This design was run with modified .lib files in place of the original ASAP7 PDK's. Gate delays, capacitances and power were changed (see the excerpt below), so these are not the results of the original ASAP7. The PDK's .lef, .gds and wire RC files are unchanged.

**src/rtl/multicycle_ctrl_pkg.sv**
```systemverilog
// Shared encodings for the RV32I multi-cycle sequencer.
// Opcodes, FSM states and the PC/WB mux selects used by the datapath.
package multicycle_ctrl_pkg;

  typedef enum logic [2:0] {
    S_IDLE   = 3'd0,
    S_FETCH  = 3'd1,
    S_DECODE = 3'd2,
    S_EXEC   = 3'd3,
    S_MEM    = 3'd4,
    S_WB     = 3'd5,
    S_TRAP   = 3'd6
  } state_t;

  localparam logic [6:0] OP_LUI    = 7'b0110111;
  localparam logic [6:0] OP_AUIPC  = 7'b0010111;
  localparam logic [6:0] OP_JAL    = 7'b1101111;
  localparam logic [6:0] OP_JALR   = 7'b1100111;
  localparam logic [6:0] OP_BRANCH = 7'b1100011;
  localparam logic [6:0] OP_LOAD   = 7'b0000011;
  localparam logic [6:0] OP_STORE  = 7'b0100011;
  localparam logic [6:0] OP_IMM    = 7'b0010011;
  localparam logic [6:0] OP_REG    = 7'b0110011;

  localparam logic [1:0] PC_PLUS4 = 2'b00;
  localparam logic [1:0] PC_REL   = 2'b01;
  localparam logic [1:0] PC_JALR  = 2'b10;

  localparam logic [1:0] WB_ALU  = 2'b00;
  localparam logic [1:0] WB_LOAD = 2'b01;
  localparam logic [1:0] WB_PC4  = 2'b10;
  localparam logic [1:0] WB_IMM  = 2'b11;

  typedef struct packed {
    logic       is_legal;
    logic       is_branch;
    logic       is_mem;
    logic       is_store;
    logic [1:0] wb_sel;
    logic [1:0] pc_src;
    logic       alu_src;
  } opclass_t;

endpackage

```
**src/rtl/multicycle_ctrl_opclass.sv**
```systemverilog
// Combinational opcode classifier for the multi-cycle sequencer.
// Unknown opcodes come out all-zero, i.e. is_legal = 0.
module multicycle_ctrl_opclass
  import multicycle_ctrl_pkg::*;
(
  input  logic [6:0] opcode,
  output opclass_t   cls
);

  always_comb begin
    cls = '0;
    unique case (1'b1)
      (opcode == OP_LUI): begin
        cls.is_legal = 1'b1;
        cls.wb_sel   = WB_IMM;
      end
      (opcode == OP_AUIPC): begin
        cls.is_legal = 1'b1;
      end
      (opcode == OP_JAL): begin
        cls.is_legal = 1'b1;
        cls.wb_sel   = WB_PC4;
        cls.pc_src   = PC_REL;
      end
      (opcode == OP_JALR): begin
        cls.is_legal = 1'b1;
        cls.wb_sel   = WB_PC4;
        cls.pc_src   = PC_JALR;
        cls.alu_src  = 1'b1;
      end
      (opcode == OP_BRANCH): begin
        cls.is_legal  = 1'b1;
        cls.is_branch = 1'b1;
        cls.pc_src    = PC_REL;
      end
      (opcode == OP_LOAD): begin
        cls.is_legal = 1'b1;
        cls.is_mem   = 1'b1;
        cls.wb_sel   = WB_LOAD;
        cls.alu_src  = 1'b1;
      end
      (opcode == OP_STORE): begin
        cls.is_legal = 1'b1;
        cls.is_mem   = 1'b1;
        cls.is_store = 1'b1;
        cls.alu_src  = 1'b1;
      end
      (opcode == OP_IMM): begin
        cls.is_legal = 1'b1;
        cls.alu_src  = 1'b1;
      end
      (opcode == OP_REG): begin
        cls.is_legal = 1'b1;
      end
      default: cls = '0;
    endcase
  end

endmodule

```
**src/rtl/multicycle_ctrl.sv**
```systemverilog
// RV32I multi-cycle sequencer: FETCH/DECODE/EXEC/MEM/WB strobes.
// Define MULTICYCLE_CTRL_PERF_EN to add cycle/instret counter ports.
module multicycle_ctrl
  import multicycle_ctrl_pkg::*;
#(
  parameter bit          RESET_STATE_FETCH = 1'b1,
  parameter int unsigned IMEM_TIMEOUT      = 0
) (
  input  logic        clk,
  input  logic        rst_n,
  input  logic        start,
  input  logic [31:0] inst,
  input  logic        imem_valid,
  input  logic        dmem_ready,
  input  logic        br_taken,
  output logic        imem_req,
  output logic        ir_we,
  output logic        pc_we,
  output logic [1:0]  pc_src,
  output logic        alu_src,
  output logic [1:0]  wb_sel,
  output logic        rwrite,
  output logic        dmem_req,
  output logic        dmem_we,
  output logic        trap,
  output logic [2:0]  state
`ifdef MULTICYCLE_CTRL_PERF_EN
  ,
  output logic [31:0] cycle_cnt,
  output logic [31:0] instret_cnt
`endif
);

  localparam state_t RST_STATE =
    RESET_STATE_FETCH ? S_FETCH : S_IDLE;
  localparam logic [31:0] TMO_LAST =
    32'(IMEM_TIMEOUT) - 32'd1;

  state_t      cur;
  state_t      nxt;
  opclass_t    cls;
  logic [4:0]  rd;
  logic [31:0] tmo_cnt;
  logic        tmo_hit;
  logic        unused_inst;

  assign rd          = inst[11:7];
  assign unused_inst = ^inst[31:12];
  assign state       = cur;

  multicycle_ctrl_opclass u_opclass (
    .opcode (inst[6:0]),
    .cls    (cls)
  );

  assign tmo_hit = (IMEM_TIMEOUT != 0) &&
                   (tmo_cnt == TMO_LAST);

  always_ff @(posedge clk or negedge rst_n) begin
    if (!rst_n) begin
      cur <= RST_STATE;
    end else begin
      cur <= nxt;
    end
  end

  // Zero on every entry to FETCH.
  always_ff @(posedge clk or negedge rst_n) begin
    if (!rst_n) begin
      tmo_cnt <= '0;
    end else if (cur == S_FETCH && nxt == S_FETCH) begin
      tmo_cnt <= tmo_cnt + 32'd1;
    end else begin
      tmo_cnt <= '0;
    end
  end

  always_comb begin
    nxt = cur;
    unique case (cur)
      S_IDLE: begin
        if (start) nxt = S_FETCH;
      end
      S_FETCH: begin
        if (imem_valid)   nxt = S_DECODE;
        else if (tmo_hit) nxt = S_TRAP;
      end
      S_DECODE: begin
        nxt = cls.is_legal ? S_EXEC : S_TRAP;
      end
      S_EXEC: begin
        if (cls.is_branch)   nxt = S_FETCH;
        else if (cls.is_mem) nxt = S_MEM;
        else                 nxt = S_WB;
      end
      S_MEM: begin
        if (dmem_ready)
          nxt = cls.is_store ? S_FETCH : S_WB;
      end
      S_WB:    nxt = S_FETCH;
      S_TRAP:  nxt = S_TRAP;
      default: nxt = S_TRAP;
    endcase
  end

  always_comb begin
    imem_req = 1'b0;
    ir_we    = 1'b0;
    pc_we    = 1'b0;
    pc_src   = PC_PLUS4;
    alu_src  = 1'b0;
    wb_sel   = WB_ALU;
    rwrite   = 1'b0;
    dmem_req = 1'b0;
    dmem_we  = 1'b0;
    trap     = 1'b0;
    unique case (cur)
      S_FETCH: begin
        imem_req = 1'b1;
        ir_we    = imem_valid;
      end
      S_EXEC: begin
        alu_src = cls.alu_src;
        if (cls.is_branch) begin
          pc_we  = 1'b1;
          pc_src = br_taken ? PC_REL : PC_PLUS4;
        end
      end
      S_MEM: begin
        dmem_req = 1'b1;
        dmem_we  = cls.is_store;
        pc_we    = dmem_ready && cls.is_store;
      end
      S_WB: begin
        rwrite = (rd != 5'd0);
        wb_sel = cls.wb_sel;
        pc_we  = 1'b1;
        pc_src = cls.pc_src;
      end
      S_TRAP:  trap = 1'b1;
      default: ;
    endcase
    // Reset state may be FETCH; keep every strobe quiet while held.
    if (!rst_n) begin
      imem_req = 1'b0;
      ir_we    = 1'b0;
      pc_we    = 1'b0;
      rwrite   = 1'b0;
      dmem_req = 1'b0;
      dmem_we  = 1'b0;
    end
  end

`ifdef MULTICYCLE_CTRL_PERF_EN
  always_ff @(posedge clk or negedge rst_n) begin
    if (!rst_n) begin
      cycle_cnt   <= '0;
      instret_cnt <= '0;
    end else begin
      if (cur != S_IDLE && cur != S_TRAP)
        cycle_cnt <= cycle_cnt + 32'd1;
      if (pc_we)
        instret_cnt <= instret_cnt + 32'd1;
    end
  end
`endif

endmodule

```
**config.mk**
```make
export PLATFORM = asap7
export DESIGN_NAME = multicycle_ctrl
export DESIGN_NICKNAME = d
export VERILOG_FILES = /design/src/rtl/multicycle_ctrl_pkg.sv /design/src/rtl/multicycle_ctrl_opclass.sv /design/src/rtl/multicycle_ctrl.sv
export SDC_FILE = /design/constraint.sdc
export NUM_CORES = 1
export LEC_CHECK = 0
export ABC_AREA = 1
export BUFFER_PORTS_ARGS = -buffer_cell BUFx4_ASAP7_75t_R
export CAP_MARGIN = 20
export CORE_UTILIZATION = 34
export CORNER = TC
export DETAILED_ROUTE_END_ITERATION = 10
export HOLD_SLACK_MARGIN = 6.0
export PLACE_DENSITY = 0.73
export RECOVER_POWER = 100
export SLEW_MARGIN = 20
export SYNTH_ARGS = -nofsm -noshare
export SYNTH_HDL_FRONTEND = slang
export SYNTH_SLANG_ARGS = --single-unit
export TC_NLDM_LIB_FILES = /design/modified/asap7sc7p5t_AO_RVT_TT_nldm_211120.lib /design/modified/asap7sc7p5t_INVBUF_RVT_TT_nldm_220122.lib /design/modified/asap7sc7p5t_OA_RVT_TT_nldm_211120.lib /design/modified/asap7sc7p5t_SIMPLE_RVT_TT_nldm_211120.lib /design/modified/asap7sc7p5t_SEQ_RVT_TT_nldm_220123.lib
```
**constraint.sdc**
```tcl
# times in ps, capacitances in fF
create_clock -name clk -period 400 [get_ports clk]
set_clock_uncertainty 20 [all_clocks]
set_input_delay 40 -clock clk [delete_from_list [all_inputs] [get_ports clk]]
set_output_delay 40 -clock clk [all_outputs]
set_load 0.5 [all_outputs]
```
**asap7_excerpts/config.mk**
```make
# From asap7/config.mk (excerpt)
# A value set with ?= is a default, which the design's own settings replace.
export DONT_USE_CELLS          = *x1p*_ASAP7* *xp*_ASAP7*
export DONT_USE_CELLS          += SDF* ICG*
export IO_PLACER_H             ?= M4
export IO_PLACER_V             ?= M5
export MIN_ROUTING_LAYER       ?= M2
export MIN_CLK_ROUTING_LAYER   ?= M4
export MAX_ROUTING_LAYER       ?= M7
```
**asap7_excerpts/tech.lef**
```lef
# From asap7/lef/asap7_tech_1x_201209.lef (excerpt)
LAYER M2
  TYPE ROUTING ;
  DIRECTION HORIZONTAL ;
  WIDTH 0.018 ;
  PITCH 0.045 0.036 ;
END M2
LAYER M3
  TYPE ROUTING ;
  DIRECTION VERTICAL ;
  PITCH 0.036 ;
  WIDTH 0.018 ;
END M3
LAYER M4
  TYPE ROUTING ;
  DIRECTION HORIZONTAL ;
  PITCH 0.048 ;
  WIDTH 0.024 ;
END M4
LAYER M5
  TYPE ROUTING ;
  DIRECTION VERTICAL ;
  PITCH 0.048 ;
  WIDTH 0.024 ;
END M5
LAYER M6
  TYPE ROUTING ;
  DIRECTION HORIZONTAL ;
  PITCH 0.064 ;
  WIDTH 0.032 ;
END M6
LAYER M7
  TYPE ROUTING ;
  DIRECTION VERTICAL ;
  PITCH 0.064 ;
  WIDTH 0.032 ;
  TYPE ROUTING ;
  DIRECTION VERTICAL ;
END M7
# From asap7/lef/asap7sc7p5t_28_R_1x_220121a.lef (excerpt)
SITE asap7sc7p5t
  CLASS CORE ;
  SIZE 0.054 BY 0.270 ;
END asap7sc7p5t
```
**asap7_excerpts/setRC.tcl**
```tcl
# From asap7/setRC.tcl (excerpt)
# kohm/um and fF/um, for estimates until the routed wires are extracted.
set_layer_rc -layer M2 -resistance 4.62311E-02 -capacitance 1.84542E-01
set_layer_rc -layer M3 -resistance 3.63251E-02 -capacitance 1.53955E-01
set_layer_rc -layer M4 -resistance 2.03083E-02 -capacitance 1.89434E-01
set_layer_rc -layer M5 -resistance 1.93005E-02 -capacitance 1.71593E-01
set_layer_rc -layer M6 -resistance 1.18619E-02 -capacitance 1.76146E-01
set_layer_rc -layer M7 -resistance 1.25311E-02 -capacitance 1.47030E-01
set_wire_rc -signal -resistance 3.23151E-02 -capacitance 1.73323E-01
set_wire_rc -clock -resistance 5.13971E-02 -capacitance 1.44549E-01
```
**asap7_excerpts/modified/cells.lib**
```liberty
/* Modified .lib (not the original ASAP7 values) */
/* Excerpt of the modified library that the flow read. Cells: for some kinds of gate, the type with
   the most total area after synthesis of run 1. It also covers part of the worst setup path after
   layout of run 1. Some of that path's arcs have their delay table, with only the index points near
   the path's slews and loads. Where several tables fit an arc's edges, the slowest sets its delay;
   tables that set no delay on this path are left out. Further tables are examples, with their first
   few index points only. All files have the units and conditions of the first. Other cells,
   attributes and tables are omitted. */
/* /design/modified/asap7sc7p5t_AO_RVT_TT_nldm_211120.lib (modified) */
library (asap7sc7p5t_AO_RVT_TT_nldm_211120) {
  delay_model : table_lookup;
  capacitive_load_unit (1,ff);
  leakage_power_unit : "1pW";
  time_unit : "1ps";
  voltage_unit : "1V";
  nom_voltage : 0.7;
  lu_table_template (delay_template_7x7_x1) {
    variable_1 : input_net_transition;
    variable_2 : total_output_net_capacitance;
  }
  cell (AO21x1_ASAP7_75t_R) {
    area : 0.08748;
    leakage_power () {
      value : 151.666;
    }
    pin (Y) {
      direction : output;
      function : "(A1 * A2) + (B)";
      timing () {
        related_pin : "B";
        timing_sense : positive_unate;
        timing_type : combinational;
        when : "(!A1 * A2)";
        cell_fall (delay_template_7x7_x1) {
          index_1 ("10, 20");
          index_2 ("0.72, 1.44, 2.88");
          values ( \
            "23.3819, 26.6165, 32.1958", \
            "26.0944, 29.3075, 34.896" \
          );
        }
      }
    }
    pin (A1) {
      direction : input;
      capacitance : 0.539344;
    }
    pin (A2) {
      direction : input;
      capacitance : 0.552919;
    }
    pin (B) {
      direction : input;
      capacitance : 0.553615;
    }
  }
}
/* /design/modified/asap7sc7p5t_INVBUF_RVT_TT_nldm_220122.lib (modified) */
library (asap7sc7p5t_INVBUF_RVT_TT_nldm_211120) {
  lu_table_template (delay_template_7x7_x1) {
    variable_1 : input_net_transition;
    variable_2 : total_output_net_capacitance;
  }
  cell (BUFx3_ASAP7_75t_R) {
    area : 0.08748;
    leakage_power () {
      value : 290.583;
    }
    pin (Y) {
      direction : output;
      function : "A";
    }
    pin (A) {
      direction : input;
      capacitance : 0.654774;
    }
  }
  cell (BUFx4_ASAP7_75t_R) {
    area : 0.10206;
    pin (Y) {
      direction : output;
      function : "A";
      timing () {
        related_pin : "A";
        timing_sense : positive_unate;
        timing_type : combinational;
        cell_fall (delay_template_7x7_x1) {
          index_1 ("5, 10, 20");
          index_2 ("2.88, 5.76, 11.52");
          values ( \
            "31.4812, 35.8568, 42.9829", \
            "33.4729, 37.8232, 44.9504", \
            "37.767, 42.1322, 49.2629" \
          );
        }
      }
    }
    pin (A) {
      direction : input;
      capacitance : 0.560301;
    }
  }
  cell (INVx1_ASAP7_75t_R) {
    area : 0.04374;
    pin (Y) {
      direction : output;
      function : "!A";
      timing () {
        related_pin : "A";
        timing_sense : negative_unate;
        timing_type : combinational;
        cell_fall (delay_template_7x7_x1) {
          index_1 ("40, 80");
          index_2 ("2.88, 5.76, 11.52");
          values ( \
            "29.7457, 42.4093, 64.9226", \
            "40.1679, 57.0424, 82.3238" \
          );
        }
      }
    }
    pin (A) {
      direction : input;
      capacitance : 0.42775;
    }
  }
  cell (INVx2_ASAP7_75t_R) {
    area : 0.05832;
    leakage_power () {
      value : 120.735;
    }
    pin (Y) {
      direction : output;
      function : "!A";
    }
    pin (A) {
      direction : input;
      capacitance : 0.823039;
    }
  }
}
/* /design/modified/asap7sc7p5t_OA_RVT_TT_nldm_211120.lib (modified) */
library (asap7sc7p5t_OA_RVT_TT_nldm_211120) {
  lu_table_template (delay_template_7x7_x1) {
    variable_1 : input_net_transition;
    variable_2 : total_output_net_capacitance;
  }
  cell (OA211x2_ASAP7_75t_R) {
    area : 0.11664;
    pin (Y) {
      direction : output;
      function : "(A1 * B * C) + (A2 * B * C)";
      timing () {
        related_pin : "B";
        timing_sense : positive_unate;
        timing_type : combinational;
        when : "(A1 * A2 * C)";
        cell_fall (delay_template_7x7_x1) {
          index_1 ("20, 40, 80");
          index_2 ("1.44, 2.88");
          values ( \
            "32.9114, 36.2104", \
            "39.1368, 42.3922", \
            "50.5592, 53.9049" \
          );
        }
      }
    }
    pin (A1) {
      direction : input;
      capacitance : 0.356307;
    }
    pin (A2) {
      direction : input;
      capacitance : 0.377343;
    }
    pin (B) {
      direction : input;
      capacitance : 0.287483;
    }
    pin (C) {
      direction : input;
      capacitance : 0.295251;
    }
  }
  cell (OAI21x1_ASAP7_75t_R) {
    area : 0.11664;
    leakage_power () {
      value : 203.123;
    }
    pin (Y) {
      direction : output;
      function : "(!A1 * !A2) + (!B)";
    }
    pin (A1) {
      direction : input;
      capacitance : 0.812052;
    }
    pin (A2) {
      direction : input;
      capacitance : 0.695323;
    }
    pin (B) {
      direction : input;
      capacitance : 0.913004;
    }
  }
}
/* /design/modified/asap7sc7p5t_SIMPLE_RVT_TT_nldm_211120.lib (modified) */
library (asap7sc7p5t_SIMPLE_RVT_TT_nldm_211120) {
  lu_table_template (delay_template_7x7_x1) {
    variable_1 : input_net_transition;
    variable_2 : total_output_net_capacitance;
  }
  power_lut_template (power_template_7x7_x1) {
    variable_1 : input_transition_time;
    variable_2 : total_output_net_capacitance;
  }
  cell (AND3x1_ASAP7_75t_R) {
    area : 0.08748;
    leakage_power () {
      value : 76.5776;
    }
    pin (Y) {
      direction : output;
      function : "(A * B * C)";
      timing () {
        related_pin : "B";
        timing_sense : positive_unate;
        timing_type : combinational;
        cell_fall (delay_template_7x7_x1) {
          index_1 ("40, 80, 160");
          index_2 ("2.88, 5.76");
          values ( \
            "24.4882, 31.6208", \
            "29.9005, 37.0688", \
            "37.1927, 44.3939" \
          );
        }
      }
      internal_power () {
        related_pin : "C";
        rise_power (power_template_7x7_x1) {
          index_1 ("5, 10, 20");
          index_2 ("0.72, 1.44");
          values ( \
            "0.171147, 0.178612", \
            "0.165519, 0.172642", \
            "0.157222, 0.163685" \
          );
        }
      }
    }
    pin (A) {
      direction : input;
      capacitance : 0.560267;
    }
    pin (B) {
      direction : input;
      capacitance : 0.525364;
    }
    pin (C) {
      direction : input;
      capacitance : 0.524675;
    }
  }
  cell (NAND2x1_ASAP7_75t_R) {
    area : 0.08748;
    leakage_power () {
      value : 64.7772;
    }
    pin (Y) {
      direction : output;
      function : "(!A) + (!B)";
      timing () {
        related_pin : "A";
        timing_sense : negative_unate;
        timing_type : combinational;
        cell_rise (delay_template_7x7_x1) {
          index_1 ("5, 10, 20");
          index_2 ("0.72, 1.44, 2.88");
          values ( \
            "14.3204, 18.411, 26.3895", \
            "16.6876, 20.9125, 28.8644", \
            "21.736, 25.8812, 33.9316" \
          );
        }
      }
    }
    pin (A) {
      direction : input;
      capacitance : 0.940674;
    }
    pin (B) {
      direction : input;
      capacitance : 0.940814;
    }
  }
  cell (NOR2x1_ASAP7_75t_R) {
    area : 0.08748;
    leakage_power () {
      value : 93.5516;
    }
    pin (Y) {
      direction : output;
      function : "(!A * !B)";
      timing () {
        related_pin : "A";
        timing_sense : negative_unate;
        timing_type : combinational;
        cell_rise (delay_template_7x7_x1) {
          index_1 ("5, 10");
          index_2 ("0.72, 1.44, 2.88");
          values ( \
            "7.59685, 9.89336, 14.4175", \
            "8.8276, 11.1422, 15.6899" \
          );
        }
      }
      internal_power () {
        related_pin : "B";
        rise_power (power_template_7x7_x1) {
          index_1 ("5, 10, 20");
          index_2 ("0.72, 1.44");
          values ( \
            "0.369491, 0.376733", \
            "0.357777, 0.368919", \
            "0.349734, 0.355671" \
          );
        }
      }
    }
    pin (A) {
      direction : input;
      capacitance : 0.821115;
    }
    pin (B) {
      direction : input;
      capacitance : 0.834088;
    }
  }
  cell (OR3x1_ASAP7_75t_R) {
    area : 0.08748;
    leakage_power () {
      value : 135.338;
    }
    pin (Y) {
      direction : output;
      function : "(A) + (B) + (C)";
      timing () {
        related_pin : "A";
        timing_sense : positive_unate;
        timing_type : combinational;
        cell_rise (delay_template_7x7_x1) {
          index_1 ("5, 10, 20");
          index_2 ("0.72, 1.44, 2.88");
          values ( \
            "11.309, 13.9102, 18.8536", \
            "12.7333, 15.3297, 20.2808", \
            "15.1771, 17.7797, 22.7363" \
          );
        }
      }
    }
    pin (A) {
      direction : input;
      capacitance : 0.550103;
    }
    pin (B) {
      direction : input;
      capacitance : 0.514348;
    }
    pin (C) {
      direction : input;
      capacitance : 0.514614;
    }
  }
  cell (TIEHIx1_ASAP7_75t_R) {
    area : 0.04374;
    leakage_power () {
      value : 0.68393;
    }
    pin (H) {
      direction : output;
      function : "1";
    }
  }
}
/* /design/modified/asap7sc7p5t_SEQ_RVT_TT_nldm_220123.lib (modified) */
library (asap7sc7p5t_SEQ_RVT_TT_nldm_220123) {
  lu_table_template (delay_template_7x7) {
    variable_1 : input_net_transition;
    variable_2 : total_output_net_capacitance;
  }
  power_lut_template (passive_power_template_7x1) {
    variable_1 : input_transition_time;
  }
  cell (DFFASRHQNx1_ASAP7_75t_R) {
    area : 0.37908;
    leakage_power () {
      value : 207.76;
    }
    pin (QN) {
      direction : output;
      function : "IQN";
      timing () {
        related_pin : "CLK";
        timing_sense : non_unate;
        timing_type : rising_edge;
        cell_rise (delay_template_7x7) {
          index_1 ("10, 20");
          index_2 ("2.88, 5.76, 11.52");
          values ( \
            "67.3977, 81.6468, 106.168", \
            "70.7948, 85.039, 109.581" \
          );
        }
      }
    }
    pin (CLK) {
      direction : input;
      capacitance : 0.449012;
      internal_power () {
        when : "(!D * !RESETN * !SETN * !QN)";
        rise_power (passive_power_template_7x1) {
          index_1 ("5, 10");
          values ( \
            "0.37916, 0.375033" \
          );
        }
      }
    }
    pin (D) {
      direction : input;
      capacitance : 0.544829;
    }
    pin (RESETN) {
      direction : input;
      capacitance : 0.717596;
    }
    pin (SETN) {
      direction : input;
      capacitance : 1.04707;
    }
    ff (IQN,IQNN) {
      clear : "!SETN";
      clocked_on : "CLK";
      next_state : "!D";
      preset : "!RESETN";
    }
  }
}
```
Results with the modified .lib:
# ---- Use of the excerpt's cells after synthesis of run 1
# cell_type n area_um2
set synth_cell_usage {}
lappend synth_cell_usage {AND3x1 16 1.400}
lappend synth_cell_usage {DFFASRHQNx1 3 1.137}
lappend synth_cell_usage {NOR2x1 13 1.137}
lappend synth_cell_usage {INVx2 6 0.350}
lappend synth_cell_usage {OAI21x1 3 0.350}
lappend synth_cell_usage {INVx1 7 0.306}
lappend synth_cell_usage {AO21x1 3 0.262}
lappend synth_cell_usage {NAND2x1 3 0.262}
lappend synth_cell_usage {OR3x1 2 0.175}
lappend synth_cell_usage {OA211x2 1 0.117}
lappend synth_cell_usage {BUFx3 1 0.087}
lappend synth_cell_usage {TIEHIx1 1 0.044}
lappend synth_cell_usage {{other types (13)} 32 3.222}
lappend synth_cell_usage {total 91 8.850}

# ---- Cell delays on the worst setup path of the routed design of run 1
# Extracted parasitics: loads include the wires, and delays are computed at the effective capacitance, not at the whole load.
dict set report layout_launch {
  path_type {reg-to-output}
  launch_clock_arrival_ps 41.0
}
# cell_type pins edge_in_out input_wire_delay_ps input_transition_ps load_fF arc_delay_ps t_out_ps
set layout_path_arcs {}
lappend layout_path_arcs {DFFASRHQNx1 {CLK to QN} {rise to rise} 0.0 11.3 5.11 78.6 119.5}
lappend layout_path_arcs {INVx1 {A to Y} {rise to fall} 0.6 60.7 3.74 39.4 159.5}
lappend layout_path_arcs {AND3x1 {B to Y} {fall to fall} 0.4 47.9 3.76 27.5 187.4}
lappend layout_path_arcs {OA211x2 {B to Y} {fall to fall} 0.3 22.9 0.70 32.1 219.8}
lappend layout_path_arcs {AO21x1 {B to Y} {fall to fall} 0.1 10.5 0.65 23.2 243.0}
lappend layout_path_arcs {BUFx4 {A to Y} {fall to fall} 0.1 9.8 0.60 30.0 273.0}
dict set report layout_path_end {
  arrival_time_ps 273.1
  t_required_ps 340.0
  path_slack_ps 66.9
}

Results with the modified .lib:
==> run summary, run 1 <==
arrival time worst endpoint: 273 ps
die width: 7.10 um
total leakage power: 15.3 nW
count of antenna-violating nets left after detailed routing: 0
asr flop ratio synth: 1.00
number of antenna diodes: 0
Area growth syn-to-layout: 50.6%
area of the die: 50.4 um2
leading cell types by total area after synthesis: AND3x1_ASAP7_75t_R (16%), AND2x2_ASAP7_75t_R (14%), NOR2x1_ASAP7_75t_R (13%)
worst hold path class: input pin to async pin
count of H-tree levels built during CTS: 1
net total in the final layout: 168
post-synthesis instance total: 91
startpoint class of the critical path: flop
number of global-route vias before repair: 894
TritonCTS clock tree: built
Yosys warning count: 1
routed via count divided by cell count: 5.16
actual slew at the worst max-slew pin: 77.5 ps
number of buffers on the longest clock path: 2
register bit total from synthesis: 3
share of final-layout standard cells stronger than drive strength 1: 0.488
hpwl dp: 182 um
endpoint of the lowest-slack register-to-register path: state[0]$_DFFE_PN1P_
Rows: 18
netlist area before placement: 8.85 um2
aggregate negative setup slack: 0 ps
outcome: complete, no violations
final count of pins violating max slew: 0
count of instances resized after the clock tree is built: 0
unrepaired setup endpoints after global routing: false
largest area contributor in the netlist: AND3x1_ASAP7_75t_R
headroom to the max-slew limit: 0.758
CP Max Fanout: 7
die height: 7.10 um
share of the clock period used by the worst path: 0.833
number of unique standard cell types used by synthesis: 25
number of port buffers: 32
post-CTS repair timing setup buffer count: 0
most numerous cell in the Yosys netlist: AND3x1_ASAP7_75t_R
core region area: 24.4 um2
average footprint of a synthesized cell: 0.0973 um2
initial standard-cell utilization of the core: 0.363
first-pass GRT wire length: 353 um
class of the most critical setup path: flop to primary output
residual overflow from global routing: 0
max FFs per register: 3
top cell type's share of synthesized area: 0.158
total of max-cap violations: 0
most common library cells after synthesis: AND3x1_ASAP7_75t_R (16), AND2x2_ASAP7_75t_R (14), NOR2x1_ASAP7_75t_R (13), INVx1_ASAP7_75t_R (7), INVx2_ASAP7_75t_R (6)
share of synthesized area occupied by flip-flops and latches: 0.129
clock input transition at the sequential cells of the worst setup and hold paths: 11 ps
First-pass DRT Iterations: 2
number of hold buffers added after cts: 2
root buffer cell: BUFx2_ASAP7_75t_R
Residual DRC: 0
category of the worst setup path capture point: primary output
worst path required time: 340 ps
I/O pin count: 53
routability congestion estimate from global placement: 0.460
most used flip-flop cell after synthesis: DFFASRHQNx1_ASAP7_75t_R
TritonCTS Sinks: 3
total number of vias: 852
drt first-iter violations: 25
total wire length: 203 um
cts bufs inserted: 3
number of setup violations in the final report: 0
total power: 0.151 mW
worst vdd rail ir drop: 4.16 mV
number of cells on the worst reg-to-reg path: 6
beginning of the worst register-to-register path: state[2]$_DFFE_PN0P_
Pwr per Cell Area: 11300 nW/um2
routed length per placed instance: 1.23 um
insertion delay to the later sink of the worst-skew pair: 41 ps
timing-limited maximum frequency: 3.00 GHz
startpoint of the most critical setup path: state[2]$_DFFE_PN0P_
Period minus WS final: 333 ps
global router's overall resource usage: 0.0520
pin count of the biggest net entering global routing: 8
Hold Vio Cnt, Final: 0
register-to-register path setup slack: 153 ps
==> logic make-up after synthesis <==
| kind of cell | after synthesis | share of synthesized area |
|---|---|---|
| buffers and inverters | 18 | 0.130 |
| flip-flops | 3 | 0.129 |
| AND/OR/NAND/NOR | 56 | 0.573 |
| AO/OA/AOI/OAI | 13 | 0.163 |
| other | 1 | 0.00494 |
==> cell usage in the layout, fill, tap and decap left out <==
master / count
OAI21x1_ASAP7_75t_R: 3
NAND2x1_ASAP7_75t_R: 3
OR4x1_ASAP7_75t_R: 1
AO221x1_ASAP7_75t_R: 1
AND4x1_ASAP7_75t_R: 2
INVx2_ASAP7_75t_R: 4
OA211x2_ASAP7_75t_R: 1
INVx1_ASAP7_75t_R: 12
AND3x2_ASAP7_75t_R: 2
DFFASRHQNx1_ASAP7_75t_R: 3
BUFx4_ASAP7_75t_R: 32
NOR2x1_ASAP7_75t_R: 13
TIEHIx1_ASAP7_75t_R: 3
AND2x4_ASAP7_75t_R: 1
INVx6_ASAP7_75t_R: 1
OR3x1_ASAP7_75t_R: 2
AND3x1_ASAP7_75t_R: 17
AND2x2_ASAP7_75t_R: 14
AOI21x1_ASAP7_75t_R: 1
OR5x1_ASAP7_75t_R: 1
OAI22x1_ASAP7_75t_R: 1
BUFx2_ASAP7_75t_R: 5
AO21x1_ASAP7_75t_R: 3
OA21x2_ASAP7_75t_R: 3
==> metal layers <==
layer  vias up  wire length (um)  share of wire  track usage
M7           -                 0              0            0
M6           0                 0              0            0
M5           0                 9          0.044       0.0162
M4          14                17          0.084       0.0242
M3          41               103           0.51        0.115
M2         424                73           0.36       0.0966
M1         373                 -              -            -
==> through the flow <==
step	util	area (um2)	cells	setup slack (ps)	hold WS (ps)
after global routing	0.546	13.3	165	55.8	26.6
after global placement	0.536	13.1	159	128	25.1
after CTS	0.553	13.5	165	81.3	26.0
after floorplan	-	8.94	93	158	-6.93
after detailed placement	0.536	13.1	159	127	25.2
final	0.546	13.3	165	66.9	25.5
==> how the worst max path moves through the flow <==
stage / endpoint / slack, ps / cells past startpoint
after global placement: pc_src[0] / 128 / 5
final: pc_src[0] / 67 / 5
after detailed placement: pc_src[0] / 127 / 5
after floorplan: pc_we / 158 / 5
after CTS: pc_src[0] / 81 / 5
after global routing: pc_src[0] / 56 / 5
==> power by group <==
part	switching (mW)	leakage [nW]	internal (mW)
clock network	0.00437	0.321	0.0103
logic	0.0339	14.6	0.0724
registers	0.00809	0.368	0.0216
==> worst max-delay path, stage by stage (launching register included) <==
cell and delay [ps]:
DFFASRHQNx1_ASAP7_75t_R 79, INVx1_ASAP7_75t_R 39, AND3x1_ASAP7_75t_R 28, OA211x2_ASAP7_75t_R 32
AO21x1_ASAP7_75t_R 23, BUFx4_ASAP7_75t_R 30
==> layout make-up <==
| type | count | area (um2) |
|---|---|---|
| Inverter | 16 | 0.831 |
| Tap cell | 36 | 1.05 |
| Clock inverter | 1 | 0.0437 |
| Sequential cell | 3 | 1.14 |
| Tie cell | 3 | 0.131 |
| Multi-Input combinational cell | 69 | 6.50 |
| Timing Repair Buffer | 34 | 3.41 |
| Fill cell | 172 | 11.1 |
| Clock buffer | 3 | 0.219 |
Note: power is estimated with default switching activity, not from simulation.
==> run 2: changes to the inputs <==
- PLACE_DENSITY: 0.73 -> 0.75
- clock period: 400 -> 300 ps (I/O delays scaled with it)
Results with the modified .lib:
==> run 2 against run 1 <==
  * Final area is 4.7% higher
  * Core utilization up 2.6 points
  * Via count is 2.3% higher
  * Count of clock-buffer cells in the layout stayed put
  * Clock power is 36% higher
  * Critical path type unchanged
==> run summary, run 2 (synthesized netlist as in run 1, its figures left out) <==
die height: 7.10 um
Period minus WS final: 294 ps
Rows: 18
number of cells on the worst reg-to-reg path: 6
CP Max Fanout: 7
area of the die: 50.4 um2
residual overflow from global routing: 0
routability congestion estimate from global placement: 0.459
footprint of the multi-input gates: 6.63 um2
total leakage power: 16.4 nW
share of the clock period used by the worst path: 0.980
buffer and inverter count on the worst path: 1
highest metal used: M5
startpoint class of the critical path: flop
longest individual stage delay on the worst path: 87 ps
TritonCTS Sinks: 3
routed length per placed instance: 1.24 um
M2 Routed Length: 71 um
root buffer cell: BUFx2_ASAP7_75t_R
global router's overall resource usage: 0.0528
total length of routed M4 wires: 21 um
total of max-cap violations: 0
number of global-route vias before repair: 895
First-pass DRT Iterations: 2
initial standard-cell utilization of the core: 0.363
final std cell area, no fill: 14.0 um2
count of filler cells inserted in the layout: 155
pin count of the biggest net entering global routing: 8
Placed Area: 13.2 um2
worst path required time: 250 ps
category of the worst setup path capture point: primary output
cell at the slowest stage of the critical path: DFFASRHQNx1_ASAP7_75t_R
pre-CTS worst setup slack: 47.5 ps
critical path depth: 4
hpwl dp: 177 um
outcome: complete, no violations
most frequent cells in the layout: BUFx4_ASAP7_75t_R (32), AND3x1_ASAP7_75t_R (15), AND2x2_ASAP7_75t_R (14), NOR2x1_ASAP7_75t_R (13), INVx1_ASAP7_75t_R (10)
Residual DRC: 0
first-pass GRT wire length: 352 um
timing-limited maximum frequency: 3.40 GHz
I/O pin count: 53
core region area: 24.4 um2
insertion delay to the later sink of the worst-skew pair: 42 ps
class of the most critical setup path: flop to primary output
die width: 7.10 um
min setup slack post-route: 5.87 ps
number of setup violations in the final report: 0
share of final-layout standard cells stronger than drive strength 1: 0.537
number of port buffers: 32
total wire length: 211 um
cts bufs inserted: 3
Hold Vio Cnt, Final: 0
top cell family by delay on the critical path: flip-flops
actual slew at the worst max-slew pin: 75.7 ps
area occupied by registers: 1.14 um2
arrival time worst endpoint: 244 ps
TritonCTS clock tree: built
endpoint of the lowest-slack register-to-register path: state[2]$_DFFE_PN0P_
number of antenna diodes: 0
final count of pins violating max slew: 0
net total in the final layout: 173
worst hold path class: input pin to async pin
Area growth syn-to-layout: 57.7%
beginning of the worst register-to-register path: state[1]$_DFFE_PN0P_
wire length on M3: 106 um
count of H-tree levels built during CTS: 1
total number of vias: 872
max FFs per register: 3
drt first-iter violations: 3
unrepaired setup endpoints after global routing: true
crit path cell chain: AND3x2, OA211x2, AO21x1, BUFx4
headroom to the max-slew limit: 0.763
routed via count divided by cell count: 5.13
clock input transition at the sequential cells of the worst setup and hold paths: 12 ps
most common cell after layout, fill and taps aside: BUFx4_ASAP7_75t_R
Pwr per Cell Area: 15900 nW/um2
number of buffers on the longest clock path: 2
count of antenna-violating nets left after detailed routing: 0
register-to-register path setup slack: 58 ps
worst vdd rail ir drop: 7.56 mV
-- run 2: cell types whose count changed in the layout (fill, tap and decap cells not counted) --
cell,change
BUFx3_ASAP7_75t_R,+4
AND3x1_ASAP7_75t_R,-2
INVx1_ASAP7_75t_R,-2
AND3x2_ASAP7_75t_R,+1
AND3x4_ASAP7_75t_R,+1
BUFx2_ASAP7_75t_R,+1
INVx2_ASAP7_75t_R,+1
INVx5_ASAP7_75t_R,+1
-- run 2: what timing repair did --
item	in CTS	in global routing
resized for setup	0	2
setup buffers	0	4
hold endpoints to repair	3	0
endpoints found under the setup margin	0	2
hold buffers	2	0
-- run 2: routing by layer --
metal	GRT usage	vias up
M7	0	-
M6	0	0
M5	0.0265	0
M4	0.0225	16
M3	0.109	48
M2	0.0998	425
M1	-	383
-- run 2: worst max path at each step --
stage | from | endpoint
final | state[1]$_DFFE_PN0P_ | pc_src[0]
after global placement | state[1]$_DFFE_PN0P_ | pc_src[0]
after floorplan | state[2]$_DFFE_PN0P_ | pc_we
after detailed placement | state[1]$_DFFE_PN0P_ | pc_src[0]
after global routing | state[1]$_DFFE_PN0P_ | pc_src[0]
after CTS | state[1]$_DFFE_PN0P_ | pc_src[0]
-- run 2: through the flow --
stage,total power [mW],setup TNS (ps),std cells,util,hold WS (ps)
finish,0.222,0,170,0.572,13.9
CTS,0.210,0,166,0.557,15.3
floorplan,0.150,0,93,-,-16.9
global placement,0.189,0,160,0.540,14.9
global route,0.230,-2.12,170,0.572,15.1
detailed placement,0.190,0,160,0.540,15.1
-- run 2: where the power goes --
part	leakage [nW]	internal, mW	total, mW	switching [mW]
clock	0.321	0.0138	0.0200	0.00622
combinational	15.7	0.113	0.164	0.0512
sequential	0.368	0.0288	0.0382	0.00944
-- run 2: final cells by class --
type,instances,area share
clock buffers,3,0.0157
clock inverters,1,0.00313
inverters,16,0.0648
multi-input cells,69,0.475
flip-flops and latches,3,0.0815
well taps,36,0.0752
tie cells,3,0.00940
repair buffers,39,0.275
-- run 2: tightest hold or removal path, stage by stage --
cell	delay [ps]
BUFx2_ASAP7_75t_R	16
BUFx4_ASAP7_75t_R	30
BUFx2_ASAP7_75t_R	28
==> run 3: changes to the inputs <==
- CTS_BUF_LIST: not set -> BUFx16f_ASAP7_75t_R
Results with the modified .lib:
==> run 3 against run 2 <==
  * Hold slack improved by 2.8 ps
  * Maximum frequency up 1.8%
  * Global-route usage down 0.19 points
  * Wire length shrank 6.6%
  * Core utilization increased by 1.9 points
  * Cell count decreased by 1.2%
  * Sequential cell count unchanged
  * Critical path type unchanged
==> run summary, run 3 (synthesized netlist as in run 1, its figures left out) <==
die width: 7.10 um
hpwl dp: 177 um
worst vdd rail ir drop: 8.04 mV
headroom to the max-slew limit: 0.773
net total in the final layout: 171
Pwr per Cell Area: 20500 nW/um2
class of the most critical setup path: flop to primary output
count of H-tree levels built during CTS: 1
pin count of the biggest net entering global routing: 8
max FFs per register: 3
timing-limited maximum frequency: 3.46 GHz
unrepaired setup endpoints after global routing: false
actual slew at the worst max-slew pin: 72.5 ps
final count of pins violating max slew: 0
Final Core Density: 0.590
routability congestion estimate from global placement: 0.459
count of antenna-violating nets left after detailed routing: 0
most frequent cells in the layout: BUFx4_ASAP7_75t_R (32), AND3x1_ASAP7_75t_R (15), AND2x2_ASAP7_75t_R (14), NOR2x1_ASAP7_75t_R (13), INVx1_ASAP7_75t_R (11)
routed length per placed instance: 1.17 um
total wire length: 197 um
highest metal used: M5
global router's overall resource usage: 0.0509
startpoint class of the critical path: flop
worst hold path class: input pin to async pin
routed via count divided by cell count: 5.08
I/O pin count: 53
number of antenna diodes: 0
area of the die: 50.4 um2
pre-CTS worst setup slack: 47.5 ps
residual overflow from global routing: 0
share of the clock period used by the worst path: 0.963
Rows: 18
number of non-filler instances in the completed layout: 168
M2 Routed Length: 69 um
worst path required time: 250 ps
Period minus WS final: 289 ps
First-pass DRT Iterations: 2
Area growth syn-to-layout: 62.8%
die height: 7.10 um
aggregate negative setup slack: 0 ps
total of max-cap violations: 0
number of port buffers: 32
TritonCTS Sinks: 3
wire length on M3: 96 um
number of setup violations in the final report: 0
root buffer cell: BUFx16f_ASAP7_75t_R
number of global-route vias before repair: 869
initial standard-cell utilization of the core: 0.363
tightest hold margin: 16.7 ps
TritonCTS clock tree: built
total length of routed M4 wires: 20 um
arrival time worst endpoint: 239 ps
Residual DRC: 0
number of buffers on the longest clock path: 2
total number of vias: 853
cts bufs inserted: 3
count of filler cells inserted in the layout: 143
dpl cells: 160
insertion delay to the later sink of the worst-skew pair: 41 ps
total leakage power: 17.8 nW
CP Max Fanout: 7
drt first-iter violations: 6
category of the worst setup path capture point: primary output
min setup slack post-route: 11.1 ps
clock input transition at the sequential cells of the worst setup and hold paths: 8 ps
outcome: complete, no violations
first-pass GRT wire length: 342 um
core region area: 24.4 um2
Hold Vio Cnt, Final: 0
share of final-layout standard cells stronger than drive strength 1: 0.523
most common cell after layout, fill and taps aside: BUFx4_ASAP7_75t_R
run 3: cell types whose count changed in the layout (fill, tap and decap cells not counted), sizes merged:
| cell | delta |
|---|---|
| BUF | -2 |
run 3: critical path, stage by stage (launching register included):
cell	delay [ps]
DFFASRHQNx1_ASAP7_75t_R	85
AND3x2_ASAP7_75t_R	30
OA211x2_ASAP7_75t_R	29
AO21x1_ASAP7_75t_R	23
BUFx4_ASAP7_75t_R	30
run 3: path summary, 6_finish.rpt:
check | cells past startpoint | slack [ps] | endpoint | startpoint
worst max-delay path | 4 | 11 | pc_src[0] | state[1]$_DFFE_PN0P_
worst min-delay path | 3 | 17 | state[2]$_DFFE_PN0P_ | rst_n
worst max register to register | 6 | 67 | state[0]$_DFFE_PN1P_ | state[1]$_DFFE_PN0P_
worst min register to register | 3 | 79 | state[0]$_DFFE_PN1P_ | state[0]$_DFFE_PN1P_
max in group asynchronous | 3 | 218 | state[0]$_DFFE_PN1P_ | rst_n
min in group clk | 5 | 24 | state[2]$_DFFE_PN0P_ | dmem_ready
run 3: timing repair:
action | CTS | global route
setup endpoints to repair | 0 | 2
gates resized for setup | 0 | 1
hold endpoints to repair | 3 | 0
hold buffers | 2 | 0
setup buffers | 0 | 2
run 3: final cells by class:
type	instances	area (um2)	share of cell area
clock buffer	3	0.962	0.0668
clock inverter	1	0.0437	0.00304
inverter	16	0.889	0.0617
multi-input combinational	69	6.53	0.453
sequential	3	1.14	0.0789
tap	36	1.05	0.0729
tie	3	0.131	0.00911
timing repair buffer	37	3.66	0.254
run 3: where the power goes:
group,switching [mW],leakage [nW],internal (mW)
clock network,0.0122,2.21,0.0911
registers,0.00921,0.368,0.0288
logic,0.0481,15.2,0.106
run 3: layer usage:
layer  up-vias  global-route usage
M7           -                   0
M3          44               0.103
M5           0              0.0239
M4          14              0.0225
M6           0                   0
M2         416              0.0998
M1         379                   -
run 3: stage by stage:
| stage | instance area [um2] | total power [mW] |
|---|---|---|
| after floorplan | 8.94 | 0.150 |
| after global placement | 13.2 | 0.189 |
| after detailed placement | 13.2 | 0.190 |
| after CTS | 14.3 | 0.294 |
| after global routing | 14.4 | 0.305 |
| final | 14.4 | 0.295 |
